[src/rtl/wave_pkg.sv]
// Shared constants and enums for the wave RAM read-port arbiter and its scan engine.
package wave_pkg;

    localparam int DW    = 8;
    localparam int AW    = 9;
    localparam int NSAMP = 2 ** (AW - 1);

    localparam logic [DW-1:0] SAMPLE_MID = 8'h80;

    typedef enum logic {
        OWN_DISP,
        OWN_SCAN
    } owner_e;

    typedef enum logic [1:0] {
        ST_IDLE,
        ST_SCAN,
        ST_COMMIT
    } state_e;

endpackage

[src/rtl/wave_ram_read_arbiter_peak_accum.sv]
// Running min/max of unsigned samples; clear seeds max low and min high so the first fold wins.
module peak_accum
    import wave_pkg::*;
(
    input  logic          clk,
    input  logic          reset,
    input  logic          clear_i,
    input  logic          en_i,
    input  logic [DW-1:0] sample_i,
    output logic [DW-1:0] run_max_o,
    output logic [DW-1:0] run_min_o
);

    logic [DW-1:0] run_max_q, run_max_d;
    logic [DW-1:0] run_min_q, run_min_d;

    // Strict compares: an equal sample leaves the running extreme untouched.
    always_comb begin
        run_max_d = run_max_q;
        run_min_d = run_min_q;
        if (clear_i) begin
            run_max_d = '0;
            run_min_d = '1;
        end else if (en_i) begin
            if (sample_i > run_max_q) run_max_d = sample_i;
            if (sample_i < run_min_q) run_min_d = sample_i;
        end
    end

    always_ff @(posedge clk) begin
        if (reset) begin
            run_max_q <= '0;
            run_min_q <= '1;
        end else begin
            run_max_q <= run_max_d;
            run_min_q <= run_min_d;
        end
    end

    assign run_max_o = run_max_q;
    assign run_min_o = run_min_q;

endmodule

[src/rtl/wave_ram_read_arbiter.sv]
// Shares RAM read port b between the wave display (priority during active video)
// and a once-per-frame peak scan of the displayed bank, run only in blanking cycles.
module wave_ram_read_arbiter
    import wave_pkg::*;
(
    input  logic          clk,
    input  logic          reset,
    input  logic          valid,
    input  logic          vsync,
    input  logic          read_index,
    input  logic [AW-1:0] disp_read_address,
    input  logic [DW-1:0] ram_read_value,
    output logic [AW-1:0] ram_read_address,
    output logic          scan_busy,
    output logic          scan_done,
    output logic [DW-1:0] peak_max,
    output logic [DW-1:0] peak_min,
    output logic [DW-1:0] peak_amp
);

    localparam logic [AW-1:0] NSAMP_CNT = AW'(NSAMP);

    state_e        state_q, state_d;
    owner_e        owner_q, owner_d;
    logic          vsync_q;
    logic          bank_q, bank_d;
    logic [7:0]    scan_addr_q, scan_addr_d;
    logic [AW-1:0] issue_cnt_q, issue_cnt_d;
    logic [AW-1:0] rx_cnt_q, rx_cnt_d;
    logic          busy_q, busy_d;
    logic          done_q, done_d;
    logic [DW-1:0] pmax_q, pmax_d;
    logic [DW-1:0] pmin_q, pmin_d;
    logic [DW-1:0] pamp_q, pamp_d;

    logic          issue;
    logic          fold;
    logic          acc_clear;
    logic [DW-1:0] run_max;
    logic [DW-1:0] run_min;

    // Display path is a pure passthrough; the scan only gets the port in blanking.
    assign ram_read_address = (valid || state_q != ST_SCAN) ? disp_read_address
                                                             : {bank_q, scan_addr_q};

    assign issue = (state_q == ST_SCAN) && !valid && (issue_cnt_q < NSAMP_CNT);
    assign fold  = (state_q == ST_SCAN) && (owner_q == OWN_SCAN);

    always_comb begin
        state_d     = state_q;
        owner_d     = issue ? OWN_SCAN : OWN_DISP;
        bank_d      = bank_q;
        scan_addr_d = scan_addr_q;
        issue_cnt_d = issue_cnt_q;
        rx_cnt_d    = rx_cnt_q;
        busy_d      = busy_q;
        done_d      = 1'b0;
        pmax_d      = pmax_q;
        pmin_d      = pmin_q;
        pamp_d      = pamp_q;
        acc_clear   = 1'b0;

        case (state_q)
            ST_IDLE: begin
                if (vsync && !vsync_q) begin
                    bank_d      = read_index;
                    scan_addr_d = '0;
                    issue_cnt_d = '0;
                    rx_cnt_d    = '0;
                    acc_clear   = 1'b1;
                    busy_d      = 1'b1;
                    state_d     = ST_SCAN;
                end
            end
            ST_SCAN: begin
                if (read_index != bank_q) begin
                    // Bank flipped under us: drop the partial scan, keep old results.
                    busy_d  = 1'b0;
                    state_d = ST_IDLE;
                end else begin
                    if (issue) begin
                        scan_addr_d = scan_addr_q + 8'd1;
                        issue_cnt_d = issue_cnt_q + AW'(1);
                    end
                    if (fold) begin
                        rx_cnt_d = rx_cnt_q + AW'(1);
                        if (rx_cnt_q == NSAMP_CNT - AW'(1)) state_d = ST_COMMIT;
                    end
                end
            end
            ST_COMMIT: begin
                pmax_d  = run_max;
                pmin_d  = run_min;
                pamp_d  = run_max - run_min;
                done_d  = 1'b1;
                busy_d  = 1'b0;
                state_d = ST_IDLE;
            end
            default: state_d = ST_IDLE;
        endcase
    end

    always_ff @(posedge clk) begin
        if (reset) begin
            state_q     <= ST_IDLE;
            owner_q     <= OWN_DISP;
            vsync_q     <= 1'b0;
            bank_q      <= 1'b0;
            scan_addr_q <= '0;
            issue_cnt_q <= '0;
            rx_cnt_q    <= '0;
            busy_q      <= 1'b0;
            done_q      <= 1'b0;
            pmax_q      <= SAMPLE_MID;
            pmin_q      <= SAMPLE_MID;
            pamp_q      <= '0;
        end else begin
            state_q     <= state_d;
            owner_q     <= owner_d;
            vsync_q     <= vsync;
            bank_q      <= bank_d;
            scan_addr_q <= scan_addr_d;
            issue_cnt_q <= issue_cnt_d;
            rx_cnt_q    <= rx_cnt_d;
            busy_q      <= busy_d;
            done_q      <= done_d;
            pmax_q      <= pmax_d;
            pmin_q      <= pmin_d;
            pamp_q      <= pamp_d;
        end
    end

    peak_accum u_accum (
        .clk       (clk),
        .reset     (reset),
        .clear_i   (acc_clear),
        .en_i      (fold),
        .sample_i  (ram_read_value),
        .run_max_o (run_max),
        .run_min_o (run_min)
    );

    assign scan_busy = busy_q;
    assign scan_done = done_q;
    assign peak_max  = pmax_q;
    assign peak_min  = pmin_q;
    assign peak_amp  = pamp_q;

endmodule

[config.mk]
export PLATFORM = ihp-sg13g2
export DESIGN_NAME = wave_ram_read_arbiter
export DESIGN_NICKNAME = d
export VERILOG_FILES = /design/src/rtl/wave_pkg.sv /design/src/rtl/wave_ram_read_arbiter_peak_accum.sv /design/src/rtl/wave_ram_read_arbiter.sv
export SDC_FILE = /design/constraint.sdc
export NUM_CORES = 1
export LEC_CHECK = 0
export BUFFER_PORTS_ARGS = -buffer_cell sg13g2_buf_4
export CAP_MARGIN = 10
export CORE_UTILIZATION = 58
export DETAILED_ROUTE_END_ITERATION = 7
export PLACE_DENSITY = 0.79
export SYNTH_ARGS = -nofsm -noshare
export SYNTH_HDL_FRONTEND = slang
export SYNTH_SLANG_ARGS = --single-unit
[constraint.sdc]
create_clock -name clk -period 1.7 [get_ports clk]
set_input_delay 0.425 -clock clk [delete_from_list [all_inputs] [get_ports clk]]
set_output_delay 0.425 -clock clk [all_outputs]
set_load 0.005 [all_outputs]
==> implementation parameters, run 1 <==
Parameter                              Value

Worst setup path
  Capturing element type of the critical path    primary output
  Critical path type    reg -> out
  CP Launch Type    flop
  Arrival time of the worst setup path    1160 ps
  Reg2Reg Launch Point    u_accum.run_max_o[1]
  Critical Path RT    1270 ps
  Register-to-register path setup slack    210 ps
  Crit path max fanout    8
  Worst R2R Path Depth    7
  Reg-to-Reg End    peak_amp[7]

Floorplanning
  Die extent in x    146 µm
  I/O pin total    57
  Core Rows    29
  Placeable core area    12200 µm²
  Area of the die    21400 µm²
  Total number of tap cells    0
  Chip Height    146 µm
  Initial Utilization    59.2%

Route
  Detail Route Antenna Nets    0
  Wire per inst    21.2 µm
  Drt drc    0
  Total routed wire length on the Metal2 layer    6.88 mm
  Drt first pass iters    4
  Routed length on Metal4    477 µm
  DRT iter0 DRCs    253
  Top layer reached by signal wires    Metal5
  Total detailed-routing wirelength    13.1 mm
  Detailed-route via count    3452
  Via/cell ratio    5.59
  Amount of wire on Metal3 after detailed routing    5.74 mm

Synth
  Post-synthesis instance total    462
  Yosys warning count    1
  Mean Syn Cell Area    15.6 µm²
  Cell Area, Synth    7190 µm²
  Seq/Total Area, Yosys    49.7%
  Synth cell types    31
  Ranking of synthesized cells by area    dfrbpq_1 50%, a21oi_1 6.2%, nor2_1 5.7%
  Number of register bits inferred by synthesis    73
  Share of the synthesized area in the top cell type    49.7%
  Cell taking the most area after synthesis    dfrbpq_1

Global routing
  Global router's overall resource usage    8.81%
  Initial antenna violation count    0
  Total overflow reported by the global router    0
  Via count of the first global-routing pass    3614
  First-pass GRT wire length    21.9 mm
  Maximum number of pins on one net before global-route repair    17

Min path
  Path category of the worst min-delay check    in -> reg
  Start point of the worst min-delay path    vsync
  Destination of the worst hold path    vsync_q
  Hold Path Depth    2

Finish
  Most frequent cells in the layout    73 x dfrbpq_1, 73 x tiehi, 58 x buf_4, 55 x nor2_1, 53 x nand2_1
  Post-Route Utilization    74.1%
  Final cell count without fillers    618
  Final antenna diode count    0
  Number of nets at the end of the flow    635
  Area delta synth->final    25.2%
  Share of layout cells above drive strength 1    13.4%

Placement
  Number of port buffers    56
  Half-perimeter wire length after detailed placement    10.3 mm
  Final Wtd Congestion    0.484
  Total placed cells including tap cells    593

STA
  Relative slew slack    86.8%
  Number of endpoints with negative hold slack in the final report    0
  Finish-stage setup viols    0
  Pins over their fanout limit    1
  Number of slew-limit violations in the final report    0
  Hold slack final    248 ps
  Final critical-path share of the clock period    93.3%
  Highest achievable clock rate    630 MHz
  Worst clock skew    4.24 ps
  Pin slew with the least headroom to its limit    332 ps
  Post-route minimum period    1590 ps

CTS
  Clock-pin slew of the registers on the worst-case setup and hold paths    30 ps
  Root Buffer Master    buf_4
  TritonCTS Buffers    17
  Hold buffer count at cts    0
  TritonCTS clock tree    done
  Max Buffers Root-to-Sink    2
  Clock Sink Count    73
  Later-pin clock latency in the skew report    330 ps
  Htree depth    4

Job
  Reported max-cap violation count    0

Power
  Power density over the cells    409 nW/µm²
  IR drop worst, VDD    5910 µV
  Leakage power summed over all cells    254 nW

Outcome
  Status    finished, violations left
  Violations in the final reports    max-fanout violations
==> report_power, final <==
group          switching, mW  total [mW]  internal, mW
Clock                  0.473        1.19         0.721
Combinational          0.104       0.185        0.0809
Sequential           0.00643        2.31          2.30
==> critical path, stage by stage, from the launching register on <==
cell and delay [ps]:
dfrbpq_1 210, nand2b_2 140, nor2_2 90, buf_4 140
mux2_1 170, buf_4 80
==> sequential cells by signal, indices dropped and copies added, names as in the netlist, 2 cells and up <==
name / flops
rx_cnt_q: 9
state_q: 2
peak_max: 8
scan_addr_q: 8
peak_min: 8
u_accum.run_max_o: 8
peak_amp: 8
u_accum.run_min_o: 8
issue_cnt_q: 9
==> timing repair <==
action / in CTS / in global routing
setup buffers: 0 / 1
resized for setup: 1 / 2
pin swaps: 0 / 1
setup endpoints to repair: 1 / 10
==> stage by stage <==
step / total power, mW / instance area [µm²] / setup TNS, ps / setup WS, ps
2_1_floorplan: 2.43 / 7710 / 0 / 295
3_5_place_dp: 2.51 / 8550 / 0 / 115
6_report: 3.69 / 9000 / 0 / 113
4_1_cts: 3.70 / 8980 / 0 / 11.4
5_1_grt: 3.81 / 9000 / -1.93 / -1.93
3_3_place_gp: 2.51 / 8550 / 0 / 166
==> final cells by class <==
type	count	area, µm²
inverters	23	125
repair buffers	87	1070
clock buffers	17	392
tie cells	73	530
clock inverters	7	38.1
flip-flops and latches	73	3580
multi-input cells	338	3270
fillers	541	3150
==> worst max path at each step <==
stage | cells past startpoint | startpoint | slack (ps) | end
4_1_cts | 5 | state_q[1] | 10 | ram_read_address[0]
3_5_place_dp | 8 | read_index | 120 | issue_cnt_q[7]
5_1_grt | 5 | state_q[1] | -2 | ram_read_address[0]
2_1_floorplan | 8 | vsync | 300 | issue_cnt_q[7]
3_3_place_gp | 8 | read_index | 170 | issue_cnt_q[7]
6_report | 5 | state_q[1] | 110 | ram_read_address[0]
==> cell usage after synthesis (all sizes together) <==
cell / count
a21o: 1
a21oi: 50
a221oi: 7
a22oi: 11
and2: 10
and3: 3
buf: 27
dfrbpq: 73
inv: 23
mux2: 17
nand2: 53
nand2b: 19
nand3: 5
nand3b: 4
nand4: 3
nor2: 56
nor2b: 18
nor3: 15
nor4: 6
o21ai: 34
or2: 5
or3: 1
or4: 1
tiehi: 1
xnor2: 15
xor2: 4
==> routing by layer <==
| layer | GRT usage (%) | vias up |
|---|---|---|
| Metal1 | - | 1844 |
| Metal2 | 22.9 | 1520 |
| Metal3 | 13.4 | 86 |
| Metal4 | 0.0648 | 2 |
| Metal5 | 0 | - |
==> kinds of logic (layout without fill, tap and decap cells) <==
| family | count (synthesis) | count (layout) | share of synthesized area, % |
|---|---|---|---|
| buf+inv | 50 | 134 | 4.77 |
| simple gates | 199 | 199 | 23.4 |
| xor+xnor | 19 | 19 | 3.83 |
| other cells | 1 | 73 | 0.101 |
| mux | 17 | 17 | 4.29 |
| flops | 73 | 73 | 49.7 |
| compound gates | 103 | 103 | 13.9 |
Power figures use the tool's default switching activity.
==> run 2, diff against run 1 <==
--- a/config.mk
+++ b/config.mk
@@ -7,9 +7,9 @@
 export LEC_CHECK = 0
 export BUFFER_PORTS_ARGS = -buffer_cell sg13g2_buf_4
 export CAP_MARGIN = 10
-export CORE_UTILIZATION = 58
+export CORE_UTILIZATION = 30
 export DETAILED_ROUTE_END_ITERATION = 7
-export PLACE_DENSITY = 0.79
+export PLACE_DENSITY = 0.44
 export SYNTH_ARGS = -nofsm -noshare
 export SYNTH_HDL_FRONTEND = slang
 export SYNTH_SLANG_ARGS = --single-unit
==> run 2 against run 1 <==
Against the previous run: the flow still finishes with violations (max-fanout violations); register-to-register slack improved by 20 ps; die area rose by 68%; maximum frequency rose by 0.77%; combinational power barely moved; non-clock buffer count rose by 6; clock power rose by 70%; power rose by 23%; wire length rose by 5.0%; worst setup slack improved by 12 ps; global-route usage fell by 3.3 points; critical path type unchanged; highest routed layer is now Metal4.
==> implementation parameters, run 2 (synthesis results as in run 1) <==
Parameter                              Value

Outcome
  Status    finished, violations left
  Violations in the final reports    max-fanout violations

Route
  Total detailed-routing wirelength    13.8 mm
  Drt drc    0
  Drt first pass iters    4
  Total routed wire length on the Metal2 layer    7.17 mm
  DRT iter0 DRCs    104
  Amount of wire on Metal3 after detailed routing    6.53 mm
  Wire per inst    22.1 µm
  Detail Route Antenna Nets    0
  Via/cell ratio    5.33
  Detailed-route via count    3323
  Routed length on Metal4    68 µm

STA
  Pins over their fanout limit    1
  Finish-stage setup viols    0
  Final critical-path share of the clock period    92.6%
  Relative slew slack    87.6%
  Unrepaired setup endpoints after global routing    no
  Post-route minimum period    1570 ps
  Setup TNS    0 ps
  Worst path setup slack after routing    125 ps
  Highest achievable clock rate    635 MHz
  Worst clock skew    10.4 ps
  Number of slew-limit violations in the final report    0
  Number of endpoints with negative hold slack in the final report    0
  Pin slew with the least headroom to its limit    310 ps

Worst setup path
  Critical Path RT    1270 ps
  Worst R2R Path Depth    7
  Capturing element type of the critical path    primary output
  Reg2Reg Launch Point    u_accum.run_max_o[2]
  Arrival time of the worst setup path    1150 ps
  Critical path type    reg -> out
  Crit path max fanout    8
  Register-to-register path setup slack    230 ps
  Launch point of the worst path    state_q[0]
  Reg-to-Reg End    peak_amp[7]
  CP Launch Type    flop

Min path
  Path category of the worst min-delay check    in -> reg
  Start point of the worst min-delay path    vsync
  Destination of the worst hold path    vsync_q
  Hold Path Depth    2

Power
  Power density over the cells    481 nW/µm²
  Leakage power summed over all cells    916 nW
  IR drop worst, VDD    6410 µV

Floorplanning
  Initial Utilization    30.8%
  Area of the die    36000 µm²
  Die extent in x    190 µm
  Core Rows    40
  Placeable core area    23400 µm²
  Total number of tap cells    0
  Chip Height    190 µm
  I/O pin total    57

CTS
  Max Buffers Root-to-Sink    2
  TritonCTS clock tree    done
  TritonCTS Buffers    17
  Root Buffer Master    buf_8
  Clock-pin slew of the registers on the worst-case setup and hold paths    30 ps
  Clock Sink Count    73
  Later-pin clock latency in the skew report    300 ps
  Htree depth    4

Finish
  Final cell count without fillers    624
  Area delta synth->final    30.7%
  Number of fillers in the final layout    1512
  Share of layout cells above drive strength 1    13.1%
  Post-Route Utilization    40.2%
  Number of nets at the end of the flow    641
  Final antenna diode count    0
  Most frequent cells in the layout    73 x dfrbpq_1, 73 x tiehi, 57 x buf_4, 55 x nor2_1, 53 x nand2_1
  Largest registers ranked by flip-flop count    issue_cnt_q (9), rx_cnt_q (9)

Global routing
  Total overflow reported by the global router    0
  First-pass GRT wire length    22.9 mm
  Initial antenna violation count    0
  Maximum number of pins on one net before global-route repair    17
  Via count of the first global-routing pass    3603
  Global router's overall resource usage    5.55%

Placement
  Setup WS pre-CTS    68.9 ps
  Number of port buffers    56
  Total placed cells including tap cells    600
  Final Wtd Congestion    0.467
  Half-perimeter wire length after detailed placement    10.9 mm

Job
  Reported max-cap violation count    0
## run 2: cell types whose count changed in the layout (fill, tap and decap cells not counted)
| cell | previous run | this run |
|---|---|---|
| buf_16 | 0 | 16 |
| buf_4 | 58 | 57 |
| nand2b_1 | 18 | 19 |
| buf_1 | 27 | 33 |
| buf_8 | 17 | 2 |
| nand2b_2 | 1 | 0 |
## run 2: how the worst max path moves through the flow
stage	slack (ps)	endpoint	depth (start not counted)
after floorplan	300	issue_cnt_q[7]	8
after global placement	80	u_accum.run_min_o[0]	9
after detailed placement	70	issue_cnt_q[8]	8
after CTS	7	ram_read_address[6]	5
after global routing	20	peak_amp[7]	7
final	130	ram_read_address[6]	5
## run 2: report_power, final
group	internal [mW]	switching (mW)
registers	2.30	0.00724
clock network	1.42	0.603
logic	0.0829	0.104
## run 2: layer usage
metal	vias up	part of all wire, %	GRT usage (%)
Metal4	0	0.49	0
Metal5	-	0	0
Metal3	21	47	9.26
Metal2	1441	52	13.4
Metal1	1861	-	-
## run 2: critical path, cell delays in order (launching register included)
cell and delay [ps]:
dfrbpq_1 220, nand2b_1 110, nor2_2 110, buf_4 150, mux2_1 180, buf_4 80
## run 2: through the flow
step	power, mW	cell area, µm²	hold WS [ps]
CTS	4.57	9390	263
floorplan	2.43	7710	273
global route	4.68	9400	268
detailed placement	2.52	8600	291
global placement	2.52	8600	289
finish	4.52	9400	281
## run 2: final cells by class
cell class              instances  area, µm²  share of cell area [%]
tie cells                      73        530                    5.64
flip-flops and latches         73       3580                    38.1
inverters                      23        125                    1.33
clock inverters                 7       38.1                   0.405
clock buffers                  17        749                    7.97
multi-input cells             338       3270                    34.8
repair buffers                 93       1110                    11.8
## run 2: repair_timing
action,CTS,global route
resized for setup,0,2
hold buffers,0,0
setup buffers,0,0
setup endpoints to repair,0,9
==> run 3, diff against run 2 <==
--- a/config.mk
+++ b/config.mk
@@ -7,6 +7,7 @@
 export LEC_CHECK = 0
 export BUFFER_PORTS_ARGS = -buffer_cell sg13g2_buf_4
 export CAP_MARGIN = 10
+export CORE_ASPECT_RATIO = 0.5
 export CORE_UTILIZATION = 30
 export DETAILED_ROUTE_END_ITERATION = 7
 export PLACE_DENSITY = 0.44
==> run 3 against run 2 <==
Against the previous run: the flow still finishes with violations (max-fanout violations); design area about the same; die area up 1.8%; critical path depth unchanged; worst setup slack better by 6.4 ps; flip-flop and latch count unchanged; combinational power about the same; global-route usage down 0.48 points; count of clock-buffer cells in the layout unchanged; clock power about the same; via count down 0.78%; power up 0.22%.
==> implementation parameters, run 3 (synthesis results as in run 1) <==
Parameter                              Value

Outcome
  Status    finished, violations left
  Violations in the final reports    max-fanout violations

Power
  IR drop worst, VDD    5520 µV
  Leakage power summed over all cells    901 nW
  Power density over the cells    482 nW/µm²
  Total power of the final layout    4.53 mW

Finish
  Share of layout cells above drive strength 1    13.3%
  Most frequent cells in the layout    73 x dfrbpq_1, 73 x tiehi, 57 x buf_4, 56 x nor2_1, 53 x nand2_1
  Number of nets at the end of the flow    643
  Number of fillers in the final layout    1486
  Largest registers ranked by flip-flop count    issue_cnt_q (9), rx_cnt_q (9)
  Area delta synth->final    30.7%
  Final antenna diode count    0

Worst setup path
  Capturing element type of the critical path    primary output
  Critical path type    reg -> out
  CP Launch Type    flop
  Critical Path RT    1270 ps
  Cell type of the slowest stage on the worst timing path    dfrbpq_1
  Crit path largest cell delay    210 ps
  Chain of cells forming the critical path    nand2b_2 > nor2_1 > buf_2 > mux2_1 > buf_4
  Arrival time of the worst setup path    1140 ps
  Crit path max fanout    6

Placement
  Half-perimeter wire length after detailed placement    10.5 mm
  Number of port buffers    56
  Final Wtd Congestion    0.440

CTS
  Htree depth    4
  Root Buffer Master    buf_8
  TritonCTS Buffers    17
  Max Buffers Root-to-Sink    2
  TritonCTS clock tree    done
  Clock-pin slew of the registers on the worst-case setup and hold paths    30 ps
  Clock Sink Count    73
  Hold buffer count at cts    0
  Later-pin clock latency in the skew report    300 ps

Route
  Detail Route Antenna Nets    0
  Total routed wire length on the Metal2 layer    7.17 mm
  Wire per inst    21.4 µm
  DRT iter0 DRCs    125
  Amount of wire on Metal3 after detailed routing    6.15 mm
  Total detailed-routing wirelength    13.4 mm
  Detailed-route via count    3297
  Drt drc    0
  Routed length on Metal4    50 µm
  Via/cell ratio    5.27
  Drt first pass iters    4

Global routing
  GRT Metal4 Usage    0%
  Top Usage Layer GRT    Metal2
  Metal2 usage    11.9%
  Maximum number of pins on one net before global-route repair    17
  First-pass GRT wire length    21.5 mm
  Via count of the first global-routing pass    3489
  Global router's overall resource usage    5.07%
  Metal3 usage    8.73%
  Initial antenna violation count    0
  Total overflow reported by the global router    0

Job
  Reported max-cap violation count    0

STA
  Highest achievable clock rate    638 MHz
  Number of slew-limit violations in the final report    0
  Number of endpoints with negative hold slack in the final report    0
  Final critical-path share of the clock period    92.2%
  Relative slew slack    86.8%
  Post-route minimum period    1570 ps
  Finish-stage setup viols    0
  Setup TNS    0 ps
  Pins over their fanout limit    1
  Unrepaired setup endpoints after global routing    no
  Pin slew with the least headroom to its limit    330 ps
  Worst clock skew    7.10 ps

Floorplanning
  Core Rows    28
  Initial Utilization    31.1%
  Total number of tap cells    0
  Area of the die    36700 µm²
  Die extent in x    254 µm
  Chip Height    144 µm
  Placeable core area    23100 µm²
  I/O pin total    57

Min path
  Path category of the worst min-delay check    in -> reg
## run 3: changes by cell type in the layout (fill, tap and decap cells not counted), sizes merged
cell	before	now
buf	110	112
## run 3: critical path: cells and delay by family (launching register included)
kind	cells	cell delay [ps]
simple gates	2	250
buf+inv	2	220
mux	1	170
flops	1	210
## run 3: report_power, final
part / switching [mW] / internal [mW]
Combinational: 0.105 / 0.0838
Clock: 0.612 / 1.42
Sequential: 0.00768 / 2.30
## run 3: layout make-up
type / count / area [µm²] / area share (%)
Clock buffer: 17 / 749 / 7.97
Clock inverter: 7 / 38.1 / 0.405
Inverter: 23 / 125 / 1.33
Multi-Input combinational cell: 338 / 3270 / 34.8
Sequential cell: 73 / 3580 / 38.0
Tie cell: 73 / 530 / 5.64
Timing Repair Buffer: 95 / 1110 / 11.8
## run 3: per-layer routing
metal   vias to the layer above  part of all wire, %
Metal1                     1861                    -
Metal2                     1420                   54
Metal3                       16                   46
Metal4                        0                 0.37
Metal5                        -                    0
## run 3: stage by stage
| stage | cell area, µm² | hold WS (ps) | utilization (%) | instances | setup slack (ps) |
|---|---|---|---|---|---|
| after floorplan | 7710 | 273 | - | 534 | 295 |
| after global placement | 8590 | 288 | 37.2 | 600 | 160 |
| after detailed placement | 8590 | 290 | 37.2 | 600 | 150 |
| after CTS | 9380 | 268 | 40.6 | 624 | 5.41 |
| after global routing | 9400 | 258 | 40.7 | 626 | 26.0 |
| final | 9400 | 283 | 40.7 | 626 | 132 |
## run 3: worst paths after layout
check                       start                   to  slack (ps)  cells after the start
max                    state_q[1]  ram_read_address[8]         130                      5
min                         vsync              vsync_q         280                      2
max reg2reg  u_accum.run_max_o[1]          peak_amp[7]         260                      7
min reg2reg           peak_amp[2]          peak_amp[2]         300                      2
## run 3: timing repair
item                                   CTS  global route
setup buffers                            0             2
endpoints found under the hold margin    0             0
setup endpoints to repair                5             9
resized for setup                        1             2
